File: src/rtl/axis_step_generator.sv
// axis_step_generator: trapezoidal step/direction pulse generator for one motor axis.
// A motion accelerates from period t0 towards cruise period tna, cruises, then mirrors
// the acceleration ramp to decelerate. Every period is clamped to at least MIN_PERIOD.
// Optional feature: define ENDSTOP_ABORT_EN to add an endstop input that aborts a run.
module axis_step_generator #(
   parameter int unsigned PULSE_W    = 10,
   parameter int unsigned MIN_PERIOD = 2 * PULSE_W
) (
   input  logic               clk,
   input  logic               reset,
`ifdef ENDSTOP_ABORT_EN
   input  logic               endstop,
`endif
   input  logic               start,
   input  logic signed [31:0] num,
   input  logic        [31:0] params [0:4],
   output logic               step,
   output logic               dir,
   output logic               busy,
   output logic               finish
);

   typedef enum logic [1:0] {
      IDLE,
      LOAD,
      RUN,
      DONE
   } state_t;

   localparam logic [31:0] PULSE_LEN = 32'(PULSE_W);
   localparam logic [31:0] MIN_LEN   = 32'(MIN_PERIOD);

   state_t      state;
   state_t      next_state;

   logic        start_q;
   logic        start_rise;
   logic        abort;

   logic [31:0] n_reg;
   logic [31:0] tna_reg;
   logic [31:0] delta_reg;
   logic [31:0] nn_eff_reg;
   logic        dir_reg;

   logic [31:0] idx;
   logic [31:0] idx_next;
   logic [31:0] cnt;
   logic [31:0] cnt_next;
   logic [31:0] ramp;
   logic [31:0] sat_cnt;

   logic [31:0] half_n;
   logic [31:0] nn_eff_load;
   logic [31:0] decel_start;
   logic        in_ramp;
   logic [31:0] ramp_eff;
   logic [31:0] shaped;
   logic [31:0] period;
   logic        period_end;
   logic        last_step;
   logic        ramp_down;
   logic        ramp_up;
   logic        step_next;

   // The edge detector powers up as "start already seen", so a start held high
   // through reset must drop and rise again before a motion begins.
   always_ff @(posedge clk or posedge reset) begin
      if (reset) begin
         start_q <= 1'b1;
      end else begin
         start_q <= start;
      end
   end

   assign start_rise = start & ~start_q;

`ifdef ENDSTOP_ABORT_EN
   logic [1:0] endstop_sync;

   // Two-flop synchroniser for the asynchronous endstop switch.
   always_ff @(posedge clk or posedge reset) begin
      if (reset) begin
         endstop_sync <= 2'b00;
      end else begin
         endstop_sync <= {endstop_sync[0], endstop};
      end
   end

   assign abort = endstop_sync[1];
`else
   assign abort = 1'b0;
`endif

   // State register.
   always_ff @(posedge clk or posedge reset) begin
      if (reset) begin
         state <= IDLE;
      end else begin
         state <= next_state;
      end
   end

   // Ramp length limited to half the move so accel and decel never overlap.
   always_comb begin
      half_n      = params[0] >> 1;
      nn_eff_load = (params[1] < half_n) ? params[1] : half_n;
   end

   // Period of the current step: ramp value floored at tna in the ramp phases,
   // tna while cruising, then never shorter than MIN_LEN.
   always_comb begin
      decel_start = n_reg - nn_eff_reg;
      in_ramp     = (idx < nn_eff_reg) || (idx >= decel_start);
      ramp_eff    = (sat_cnt != 32'd0) ? 32'd0 : ramp;
      shaped      = tna_reg;
      if (in_ramp && (ramp_eff > tna_reg)) begin
         shaped = ramp_eff;
      end
      period     = (shaped < MIN_LEN) ? MIN_LEN : shaped;
      period_end = ((cnt + 32'd1) >= period);
      last_step  = (idx == (n_reg - 32'd1));
      idx_next   = idx + 32'd1;
      ramp_down  = (idx_next < nn_eff_reg);
      ramp_up    = (idx_next > decel_start);
   end

   // Next-state and cycle-counter logic; the step pulse is decoded from the
   // values the counters will hold after this edge so it can be registered.
   always_comb begin
      next_state = state;
      cnt_next   = cnt;
      case (state)
         IDLE: begin
            if (start_rise) begin
               next_state = LOAD;
            end
         end
         LOAD: begin
            cnt_next = 32'd0;
            if (params[0] == 32'd0) begin
               next_state = DONE;
            end else begin
               next_state = RUN;
            end
         end
         RUN: begin
            if (abort) begin
               next_state = DONE;
            end else if (period_end) begin
               cnt_next = 32'd0;
               if (last_step) begin
                  next_state = DONE;
               end
            end else begin
               cnt_next = cnt + 32'd1;
            end
         end
         DONE: begin
            if (!start) begin
               next_state = IDLE;
            end
         end
         default: begin
            next_state = IDLE;
         end
      endcase
      step_next = (next_state == RUN) && (cnt_next < PULSE_LEN);
   end

   // Motion parameters and direction are captured once in LOAD and held for the move.
   always_ff @(posedge clk or posedge reset) begin
      if (reset) begin
         n_reg      <= 32'd0;
         tna_reg    <= 32'd0;
         delta_reg  <= 32'd0;
         nn_eff_reg <= 32'd0;
         dir_reg    <= 1'b0;
      end else if (state == LOAD) begin
         n_reg      <= params[0];
         tna_reg    <= params[3];
         delta_reg  <= params[4];
         nn_eff_reg <= nn_eff_load;
         dir_reg    <= (num >= 32'sd0);
      end
   end

   // Step index and ramp tracking. The ramp walks down by delta during accel and
   // back up during decel; sat_cnt counts how many steps the ideal value sits
   // below zero so the climb back up retraces exactly the same values.
   always_ff @(posedge clk or posedge reset) begin
      if (reset) begin
         idx     <= 32'd0;
         cnt     <= 32'd0;
         ramp    <= 32'd0;
         sat_cnt <= 32'd0;
      end else begin
         cnt <= cnt_next;
         if (state == LOAD) begin
            idx     <= 32'd0;
            ramp    <= params[2];
            sat_cnt <= 32'd0;
         end else if ((state == RUN) && !abort && period_end && !last_step) begin
            idx <= idx_next;
            if (ramp_down) begin
               if ((sat_cnt != 32'd0) || (ramp < delta_reg)) begin
                  sat_cnt <= sat_cnt + 32'd1;
               end else begin
                  ramp <= ramp - delta_reg;
               end
            end else if (ramp_up) begin
               if (sat_cnt != 32'd0) begin
                  sat_cnt <= sat_cnt - 32'd1;
               end else begin
                  ramp <= ramp + delta_reg;
               end
            end
         end
      end
   end

   // Registered step output so the driver never sees decode glitches.
   always_ff @(posedge clk or posedge reset) begin
      if (reset) begin
         step <= 1'b0;
      end else begin
         step <= step_next;
      end
   end

   assign dir    = dir_reg;
   assign busy   = (state == LOAD) || (state == RUN);
   assign finish = (state == DONE);

endmodule

File: config.mk
export PLATFORM = asap7
export DESIGN_NAME = axis_step_generator
export DESIGN_NICKNAME = d
export VERILOG_FILES = /design/src/rtl/axis_step_generator.sv
export SDC_FILE = /design/constraint.sdc
export NUM_CORES = 1
export LEC_CHECK = 0
export ABC_AREA = 0
export CAP_MARGIN = 15
export CORE_MARGIN = 1
export CORE_UTILIZATION = 30
export CORNER = TC
export DETAILED_ROUTE_END_ITERATION = 7
export DONT_BUFFER_PORTS = 1
export GPL_ROUTABILITY_DRIVEN = 0
export PLACE_DENSITY_LB_ADDON = 0.15
export SYNTH_ARGS = -nofsm -noshare
export SYNTH_HDL_FRONTEND = slang
export SYNTH_SLANG_ARGS = --single-unit
File: constraint.sdc
# times in ps, capacitances in fF
create_clock -name clk -period 1232 [get_ports clk]
set_clock_uncertainty 10 [all_clocks]
set_input_delay 61.6 -clock clk [delete_from_list [all_inputs] [get_ports clk]]
set_output_delay 61.6 -clock clk [all_outputs]
set_load 2 [all_outputs]
==> run metrics, run 1 <==
Post-Route Utilization roughly a third; TritonCTS buffer count 20; Max-slew headroom -10.93%; largest net degree at the start of global routing about 100; share of layout cells above drive strength 1 between 40% and 50%; die area about 0.0016 mm2; maximum VDD drop 0.002731 V; # IOs a little under 200; H-tree lvl count 1; DR pass1 iterations 4; Max-Cap Viols 0; Filler Cell Count just over 7,000; drt total wl 13.26 mm; GR Overflow Total 0; Vias roughly 35,000; Layout area overhead 10.76%; DP Wirelength roughly 9.9 mm; Yosys Warn Count 1; leading cell type in the layout, fill and taps excluded BUFx2; Reg2Reg Capture Point sat_cnt[9]$_DFFE_PP0P_; pwr/cell area 6137 mW/mm2; Reg2Reg Launch Point cnt[0]$_DFFE_PP0P_; most used cell, CP OR3x1; placed instance count between 3,000 and 4,000; first-pass GRT wire length between 15 and 20 mm; final cell count without fillers 4,288; fin crit share 94.08%; chip height 39.65 um; CTS tree built; Sink Count 260; startpoint types register; Worst setup EP type register; Post-Route Setup TNS 0 ps; vias in the first global route slightly above 30,000; post-cts resize count 0; placed cell areas 434.4 um2; clock tree buffer depth 3; Setup-failing EPs final 0; core area approximately 0.0014 mm2; standby leakage power approximately 0.39 uW; synthesized cell area 425.2 um2; synth unique cells 53; Root Driver BUFx8; Hold Crit Class input port to register; status complete, but fails checks; Worst Path Required 1304 ps; RSZ-0062 raised after global routing false; Worst EP arrival around 1200 ps; commonest cells after routing, fill and taps aside BUFx2, INVx1, DFFASRHQNx1, TIEHIx1, OA21x2; slowest CP cell OR5x1; ys async rst share 100.0%; WHS Endpoint ramp[11]$_DFFE_PP0P_; Syn Inst Count about 3,400; maximum fanout along the worst path 25; Antenna Cells 0; Site Rows between 100 and 150; Via-to-Cell Ratio between 8 and 9; Area contributors post-synth DFFASRHQNx1, XNOR2x2, OA21x2; WHS ~7.7 ps; drt wl/cell around 3.1 um; post-layout min period 1159 ps; GR Util All Layers 9.727%; DIE WIDTH slightly below 40 um; Final Hold Vio Count 0; Slew Viols, Final 45; reg2reg setup slack ~73 ps; register area share after synthesis 23.18%; DR DRC count 0; worst skew pair latency 97 ps; fmax approximately 0.86 GHz; hold wc startpoint params[75]; Synth Flop Type DFFASRHQNx1; violated checks slew limit; Yosys top cell by area DFFASRHQNx1; WP buf/inv 0; drt first-iter violations 743; critical-path cell list OR4x1, OR5x1, OR5x1, OR4x1, OR3x1, OR3x1, OR3x1, OR3x1, OR4x2, OR3x1, XOR2x2, AND3x1, AOI211x1, OA211x2, AOI211x1, AO31x2, AO31x2, OR3x1, NOR3x2, NOR2x2, NOR2x1, AO221x1; PortBufs 0; Worst-Margin Slew about 350 ps; clock slew at reported path FFs between 15 and 20 ps; top-area cell type share of the netlist area 23.18%; Hold Path Depth 3; critical path type register to register; design area around 470 um2; Initial Util between 30% and 40%; post-synthesis average cell area roughly 0.12 um2; R2R depth 22; # nets final 4,125; cell family with most CP delay simple AND/OR/NAND/NOR gates; ANT nets after route 0; FF+latch count, synth 260; CP peak stage delay ~83 ps
[area by class of cell]
cell class                 count  area, um2  area share [%]
multi-input combinational   2627      294.7           62.58
sequential                   260      98.56           20.93
timing repair buffer         444      33.88           7.195
inverter                     313      13.76           2.923
tie                          260      11.37           2.415
tap                          348      10.15           2.155
clock buffer                  28      7.538           1.601
clock inverter                 8     0.9769          0.2074
[worst register-to-register path: stages (launching register included)]
cell	delay, ps
DFFASRHQNx1	79
OR4x1	65
OR5x1	84
OR5x1	72
OR4x1	60
OR3x1	44
OR3x1	50
OR3x1	47
OR3x1	45
OR4x2	62
OR3x1	40
XOR2x2	43
AND3x1	28
AOI211x1	17
OA211x2	54
AOI211x1	19
AO31x2	30
AO31x2	51
OR3x1	48
NOR3x2	44
NOR2x2	76
NOR2x1	41
AO221x1	36
[layer usage]
metal	up-vias	GRT usage, %	share of wire (%)	wire length (um)
M2	20700	23.59	42	5562
M7	-	0	0	0
M1	13040	-	-	-
M5	0	1.368	2.3	306
M6	0	0	0	0
M3	1437	20.51	50	6607
M4	174	1.541	5.9	783
[what timing repair did]
action	4_1_cts	5_1_grt
hold buffers	384	0
setup buffers	0	0
endpoints found under the hold margin	204	0
[stage by stage]
stage               power, uW  setup WS (ps)
CTS                      2886          87.43
detailed placement       2566          93.32
global route             3004          37.90
global placement         2566          94.17
floorplan                2334          20.27
finish                   2890          72.99
[where the power goes]
part | internal, uW | switching [uW]
clock | 131 | 108
sequential | 337 | 193
combinational | 1060 | 1060
[kinds of logic after synthesis]
| logic type | count (synthesis) | share of synthesized area, % |
|---|---|---|
| DFF | 260 | 23.18 |
| adders and majority gates | 112 | 3.525 |
| AOI/OAI and AO/OA | 1058 | 29.17 |
| and+or+nand+nor | 1169 | 25.74 |
| xor gates and xnor gates | 288 | 10.87 |
| other | 1 | 0.01029 |
| buffers and inverters | 558 | 7.506 |
[Yosys cell counts, types with 12 or more instances]
| master | n |
|---|---|
| OR4x1 | 75 |
| OR3x1 | 182 |
| AO32x1 | 29 |
| AND2x2 | 176 |
| AO221x1 | 58 |
| AOI21x1 | 95 |
| MAJx2 | 108 |
| OAI21x1 | 78 |
| OA21x2 | 231 |
| NOR2x1 | 118 |
| BUFx2 | 234 |
| OAI22x1 | 21 |
| DFFASRHQNx1 | 260 |
| AOI211x1 | 24 |
| OA211x2 | 139 |
| OR2x2 | 93 |
| NAND3x1 | 20 |
| OR5x1 | 27 |
| XNOR2x2 | 229 |
| AND4x1 | 87 |
| AO22x1 | 52 |
| AO21x1 | 226 |
| NAND2x1 | 211 |
| OA22x2 | 19 |
| AOI22x1 | 27 |
| AND5x1 | 26 |
| AND3x1 | 133 |
| NOR3x1 | 12 |
| XOR2x2 | 57 |
| INVx1 | 312 |
[worst max-delay path by stage]
stage,from,endpoint,cells past startpoint
floorplan,idx[4]$_DFFE_PP0P_,sat_cnt[30]$_DFFE_PP0P_,33
global placement,nn_eff_reg[0]$_DFFE_PP0P_,step$_DFF_PP0_,28
detailed placement,idx[4]$_DFFE_PP0P_,sat_cnt[30]$_DFFE_PP0P_,26
CTS,idx[4]$_DFFE_PP0P_,sat_cnt[26]$_DFFE_PP0P_,26
global route,cnt[0]$_DFFE_PP0P_,sat_cnt[9]$_DFFE_PP0P_,22
finish,cnt[0]$_DFFE_PP0P_,sat_cnt[9]$_DFFE_PP0P_,22
(Power assumes the default switching activity.)
==> run 2, diff against run 1 <==
--- a/config.mk
+++ b/config.mk
@@ -5,7 +5,7 @@
 export SDC_FILE = /design/constraint.sdc
 export NUM_CORES = 1
 export LEC_CHECK = 0
-export ABC_AREA = 0
+export ABC_AREA = 1
 export CAP_MARGIN = 15
 export CORE_MARGIN = 1
 export CORE_UTILIZATION = 30
==> run 2 against run 1 <==
  * Core utilization grew 0.86 points
  * Combinational power down 82%
  * Via count is 7.0% higher
  * Critical path type unchanged
  * Synthesized cell count grew 19%
  * Sequential share of layout area fell by 2.3 points
  * The flow now finishes without violations
  * Power is 71% lower
  * Sequential power shrank 60%
  * Cell count rose by 21%
  * Fmax fell by 1.2%
  * Critical path depth increased by 15
==> run metrics, run 2 <==
Yosys Warn Count 1 (unchanged); cell family with most CP delay simple AND/OR/NAND/NOR gates (unchanged); critical path type register to register (unchanged); core area 0.001543 mm2 (was 0.001411 mm2); most numerous cell in the Yosys netlist NOR2x1 (was INVx1); top post-synthesis cells by count NOR2x1, INVx1, NAND2x1 (was INVx1, DFFASRHQNx1, BUFx2); Setup-failing EPs final 0 (unchanged); synthesized cell area 467.7 um2 (was 425.2 um2); WP buf/inv 4 (was 0); worst skew pair latency 102 ps (was 97 ps); Site Rows 145 (was 139); leading cell type in the layout, fill and taps excluded NOR2x1 (was BUFx2); standby leakage power 0.4012 uW (was 0.3884 uW); # nets final 5,006 (was 4,125); top-area cell type share of the netlist area 21.07% (was 23.18%); Pwr Total 838.8 uW (was 2890 uW); first-pass GRT wire length 20.47 mm (was 19.12 mm); Hold Crit Class input port to register (unchanged); area of the multi-input gates 328.1 um2 (was 294.7 um2); largest net degree at the start of global routing 138 (was 101); post-synthesis average cell area 0.1138 um2 (was 0.1234 um2); fmax 0.8523 GHz (was 0.8628 GHz); Yosys top cell by area DFFASRHQNx1 (unchanged); drt first-iter violations 606 (was 743); Synth Flop Type DFFASRHQNx1 (unchanged); GR Util All Layers 9.654% (was 9.727%); FF+latch count, synth 260 (unchanged); startpoint types register (unchanged); Worst EP arrival 1243 ps (was 1231 ps); Slew Viols, Final 0 (was 45); DR DRC count 0 (unchanged); PortBufs 0 (unchanged); synth unique cells 41 (was 53); Post-Route Setup TNS 0 ps (unchanged); drt wl/cell 2.718 um (was 3.092 um); Worst-Margin Slew 261.2 ps (was 355.0 ps); Root Driver BUFx8 (unchanged); Syn Inst Count 4,111 (was 3,446); # IOs 199 (unchanged); pwr/cell area 1587 mW/mm2 (was 6137 mW/mm2); Antenna Cells 0 (unchanged); die area 0.001721 mm2 (was 0.001572 mm2); DR pass1 iterations 5 (was 4); clock slew at reported path FFs 17 ps (was 16 ps); chip height 41.48 um (was 39.65 um); Sink Count 260 (unchanged); Vias 37,830 (was 35,350); Via-to-Cell Ratio 7.296 (was 8.245); Filler Cell Count 7,991 (was 7,153); Max-Cap Viols 0 (unchanged); placed cell areas 477.3 um2 (was 434.4 um2); commonest cells after routing, fill and taps aside NOR2x1, INVx1, BUFx2 (was BUFx2, INVx1, DFFASRHQNx1, TIEHIx1, OA21x2); status finished clean (was complete, but fails checks); maximum fanout along the worst path 55 (was 25); drt total wl 14.09 mm (was 13.26 mm); RSZ-0062 raised after global routing false (unchanged); share of layout cells above drive strength 1 25.94% (was 40.53%); register area 98.56 um2 (unchanged); CTS tree built (unchanged); CP peak stage delay 82 ps (was 83 ps); Area contributors post-synth DFFASRHQNx1, NOR2x1, NAND2x1 (was DFFASRHQNx1, XNOR2x2, OA21x2); Final Hold Vio Count 0 (unchanged); TritonCTS buffer count 21 (was 20); slowest CP cell DFFASRHQNx1 (was OR5x1); fin crit share 95.23% (was 94.08%); clock tree buffer depth 3 (unchanged); ys async rst share 100.0% (unchanged); DIE WIDTH 41.48 um (was 39.65 um); DP Wirelength 10.76 mm (was 9.946 mm); ANT nets after route 0 (unchanged); vias in the first global route 33,510 (was 30,940); Worst setup EP type register (unchanged); H-tree lvl count 1 (unchanged); maximum VDD drop 0.001200 V (was 0.002731 V); Initial Util 30.30% (was 30.14%); Worst Path Required 1301 ps (was 1304 ps); post-layout min period 1173 ps (was 1159 ps); Layout area overhead 13.03% (was 10.76%); GR Overflow Total 0 (unchanged); design area 528.6 um2 (was 470.9 um2); register area share after synthesis 21.07% (was 23.18%); Max-slew headroom 18.36% (was -10.93%)
==> run 2: changes by cell type in the layout (fill, tap and decap cells not counted), moves of 152 or more <==
cell | before | now
BUFx2 | 385 | 572
INVx1 | 310 | 584
NAND2x1 | 211 | 525
NOR2x1 | 118 | 596
OAI21x1 | 78 | 376
XNOR2x2 | 229 | 72
XOR2x2 | 57 | 209
==> run 2: worst paths after layout <==
path,start,to,slack [ps],cells after the start
max in group asynchronous,reset,tna_reg[17]$_DFFE_PP0P_,1050,6
min reg2reg,cnt[7]$_DFF_PP0_,cnt[7]$_DFF_PP0_,55,1
min,params[138],state[0]$_DFF_PP0_,6,3
max reg2reg,nn_eff_reg[0]$_DFFE_PP0P_,ramp[23]$_DFFE_PP0P_,59,37
max,nn_eff_reg[0]$_DFFE_PP0P_,ramp[23]$_DFFE_PP0P_,59,37
min in group asynchronous,reset,idx[6]$_DFFE_PP0P_,15,5
==> run 2: final cells by class <==
class | instances | area share [%]
Tap cell | 363 | 2.002
Timing Repair Buffer | 597 | 8.583
Clock buffer | 26 | 1.329
Sequential cell | 260 | 18.65
Inverter | 591 | 4.915
Clock inverter | 12 | 0.3144
Tie cell | 260 | 2.151
Multi-Input combinational cell | 3076 | 62.06
==> run 2: timing repair <==
action / CTS / global route
gates resized for setup: 0 / 1
hold endpoints to repair: 208 / 0
setup buffers: 0 / 2
endpoints found under the setup margin: 0 / 18
hold buffers: 570 / 0
==> run 2: worst reg2reg max path, delay by kind of cell, from the launching register on <==
kind,cells,stage delay (ps)
AND/OR/NAND/NOR,17,485
AO/OA/AOI/OAI,13,335
buffers and inverters,4,119
flip-flops,1,82
XOR/XNOR,2,74
adder cells (fa/ha/maj),1,48
==> run 2: cell families (layout without fill, tap and decap cells) <==
group	count (synthesis)	count (layout)	synth area share (%)
simple gates	1564	1564	31.06
compound gates	1198	1198	28.42
other cells	1	260	0.009352
flops	260	260	21.07
xor+xnor	284	284	9.748
fa+ha+maj	30	30	0.9041
buf+inv	774	1226	8.782
==> run 2: stage by stage <==
step	worst slack (ps)	hold slack [ps]	utilization [%]	std cells
after detailed placement	89.03	42.65	30.93	4573
after global placement	91.92	42.60	30.93	4573
after CTS	62.69	0.02200	34.18	5181
after floorplan	173.9	41.22	-	4370
after global routing	24.13	1.155	34.25	5185
final	58.71	6.420	34.25	5185
==> run 2: per-layer routing <==
layer  up-vias  wire length [um]  GRT usage, %
M1       14480                 -             -
M2       21750              6363         24.95
M3        1447              6560         19.03
M4         148               910         1.778
M5           0               257         1.097
M6           0                 0             0
M7           -                 0             0
==> run 2: report_power, final <==
part | internal (uW) | switching [uW] | leakage (uW)
Combinational | 158 | 228 | 0.346
Clock | 125 | 114 | 0.0125
Sequential | 187 | 24.9 | 0.0432
==> run 3, diff against run 2 <==
--- a/config.mk
+++ b/config.mk
@@ -7,7 +7,6 @@
 export LEC_CHECK = 0
 export ABC_AREA = 1
 export CAP_MARGIN = 15
-export CORE_MARGIN = 1
 export CORE_UTILIZATION = 30
 export CORNER = TC
 export DETAILED_ROUTE_END_ITERATION = 7
==> constraint.sdc (replaced) <==
# times in ps, capacitances in fF
create_clock -name clk -period 1050 [get_ports clk]
set_clock_uncertainty 10 [all_clocks]
set_input_delay 52.5 -clock clk [delete_from_list [all_inputs] [get_ports clk]]
set_output_delay 52.5 -clock clk [all_outputs]
set_load 2 [all_outputs]
==> run 3 against run 2 <==
  * Core utilization increased by 1.4 points
  * Clock power increased by 21%
  * Sequential power increased by 14%
  * Sequential share of layout area decreased by 0.71 points
  * Power increased by 22%
  * Via count increased by 2.4%
  * Critical path depth decreased by 1
  * Routed wire length increased by 1.8%
  * Critical path type unchanged
  * Highest routed layer unchanged
==> run metrics, run 3 (same netlist as run 2, synthesis figures left out) <==
CTS tree built (unchanged); clock tree buffer depth 3 (unchanged); leading cell type in the layout, fill and taps excluded BUFx2 (was NOR2x1); maximum fanout along the worst path 41 (was 55); Vias 38,750 (was 37,830); commonest cells after routing, fill and taps aside BUFx2, NOR2x1, INVx1 (was NOR2x1, INVx1, BUFx2); fmax 0.9807 GHz (was 0.8523 GHz); fin crit share 97.11% (was 95.23%); clock slew at reported path FFs 17 ps (about the same); # IOs 199 (unchanged); drt wl/cell 2.649 um (was 2.718 um); die area 0.001721 mm2 (unchanged); design area 549.5 um2 (was 528.6 um2); Layout area overhead 17.50% (was 13.03%); placed cell areas 480.8 um2 (was 477.3 um2); Final Hold Vio Count 0 (unchanged); DIE WIDTH 41.48 um (unchanged); share of layout cells above drive strength 1 29.86% (was 25.94%); startpoint types register (unchanged); TritonCTS buffer count 21 (unchanged); Setup-failing EPs final 0 (unchanged); M2 Wirelength 6.418 mm (was 6.363 mm); Antenna Cells 0 (unchanged); Initial Util 30.30% (unchanged); # nets final 5,235 (was 5,006); Hold Crit Class input port to register (unchanged); vias in the first global route 34,000 (was 33,510); ANT nets after route 0 (unchanged); critical path type register to register (unchanged); Root Driver BUFx8 (unchanged); worst skew pair latency 101 ps (was 102 ps); maximum VDD drop 0.001210 V (was 0.001200 V); DP Wirelength 10.92 mm (was 10.76 mm); Routed M4 length 1.022 mm (was 910 um); Via-to-Cell Ratio 7.157 (was 7.296); DR WL M3 6.661 mm (was 6.560 mm); Worst EP arrival 1100 ps (was 1243 ps); Worst-Margin Slew 265.6 ps (was 261.2 ps); drt total wl 14.34 mm (was 14.09 mm); Worst Path Required 1130 ps (was 1301 ps); largest net degree at the start of global routing 89 (was 138); core area 0.001543 mm2 (unchanged); Max-slew headroom 17.02% (was 18.36%); status finished clean (unchanged); Sink Count 260 (unchanged); post-layout min period 1020 ps (was 1173 ps); CP peak stage delay 85 ps (was 82 ps); GR Util All Layers 9.771% (was 9.654%); pwr/cell area 1860 mW/mm2 (was 1587 mW/mm2); Filler Cell Count 8,102 (was 7,991); standby leakage power 0.4292 uW (was 0.4012 uW); PortBufs 0 (unchanged); GR Overflow Total 0 (unchanged); drt first-iter violations 525 (was 606); placed instance count 4,615 (was 4,573); Worst setup EP type register (unchanged); DR pass1 iterations 4 (was 5); DR DRC count 0 (unchanged); first-pass GRT wire length 20.68 mm (was 20.47 mm); chip height 41.48 um (unchanged); final cell count without fillers 5,414 (was 5,185); Slew Viols, Final 0 (unchanged); H-tree lvl count 1 (unchanged); Max-Cap Viols 0 (unchanged); slowest CP cell DFFASRHQNx1 (unchanged); Site Rows 145 (unchanged)
[run 3: cell count changes in the layout (fill, tap and decap cells not counted), moves of 10 or more]
cell,delta
BUFx3,+139
NOR2x2,+10
NAND2x2,+13
BUFx2,+79
NOR2x1,-10
NAND2x1,-13
BUFx6f,+10
[run 3: path summary, 6_finish.rpt]
| kind | startpoint | to | slack, ps | cells after the start |
|---|---|---|---|---|
| min in group asynchronous | reset | nn_eff_reg[0]$_DFFE_PP0P_ | 13 | 5 |
| worst max register to register | nn_eff_reg[19]$_DFFE_PP0P_ | ramp[26]$_DFFE_PP0P_ | 30 | 36 |
| worst max-delay path | nn_eff_reg[19]$_DFFE_PP0P_ | ramp[26]$_DFFE_PP0P_ | 30 | 36 |
| max in group asynchronous | reset | tna_reg[26]$_DFFE_PP0P_ | 822 | 6 |
| worst min register to register | cnt[7]$_DFF_PP0_ | cnt[7]$_DFF_PP0_ | 58 | 1 |
| worst min-delay path | params[157] | n_reg[29]$_DFFE_PP0P_ | 12 | 4 |
[run 3: repair_timing]
action	CTS	global route
hold buffers	651	0
setup endpoints to repair	0	83
setup buffers	0	110
resized for setup	0	37
endpoints found under the hold margin	203	0
[run 3: metal layers]
layer / track usage [%] / share of wire [%]
M2: 25.21 / 45
M3: 19.13 / 46
M4: 1.987 / 7.1
M5: 1.134 / 1.7
M6: 0 / 0
M7: 0 / 0
[run 3: worst max-delay path, delay by kind of cell (launching register included)]
kind / cells / cell delay (ps)
xor+xnor: 1 / 53
buf+inv: 5 / 125
compound gates: 12 / 258
flops: 1 / 85
simple gates: 18 / 388
[run 3: per-stage QoR]
step	setup TNS [ps]	setup WS (ps)	total power (uW)	hold slack, ps	utilization, %
2_1_floorplan	0	0.9506	622.3	32.12	-
3_3_place_gp	0	28.13	666.4	33.49	31.16
3_5_place_dp	0	27.56	666.6	33.48	31.16
4_1_cts	0	9.578	1007	0.08876	34.84
5_1_grt	-9.046	-2.742	1064	1.991	35.61
6_report	0	30.31	1022	11.51	35.61
[run 3: report_power, final]
group,internal [uW],switching (uW),total (uW)
sequential,219,22.0,242
clock,149,141,290
combinational,206,284,491
[run 3: layout make-up]
class | instances | area, um2 | share of cell area, %
Timing Repair Buffer | 826 | 64.14 | 11.67
Inverter | 591 | 26.03 | 4.736
Tie cell | 260 | 11.37 | 2.069
Multi-Input combinational cell | 3076 | 329.5 | 59.96
Sequential cell | 260 | 98.56 | 17.94
Tap cell | 363 | 10.59 | 1.926
Clock buffer | 24 | 6.911 | 1.258
Clock inverter | 14 | 2.435 | 0.4431
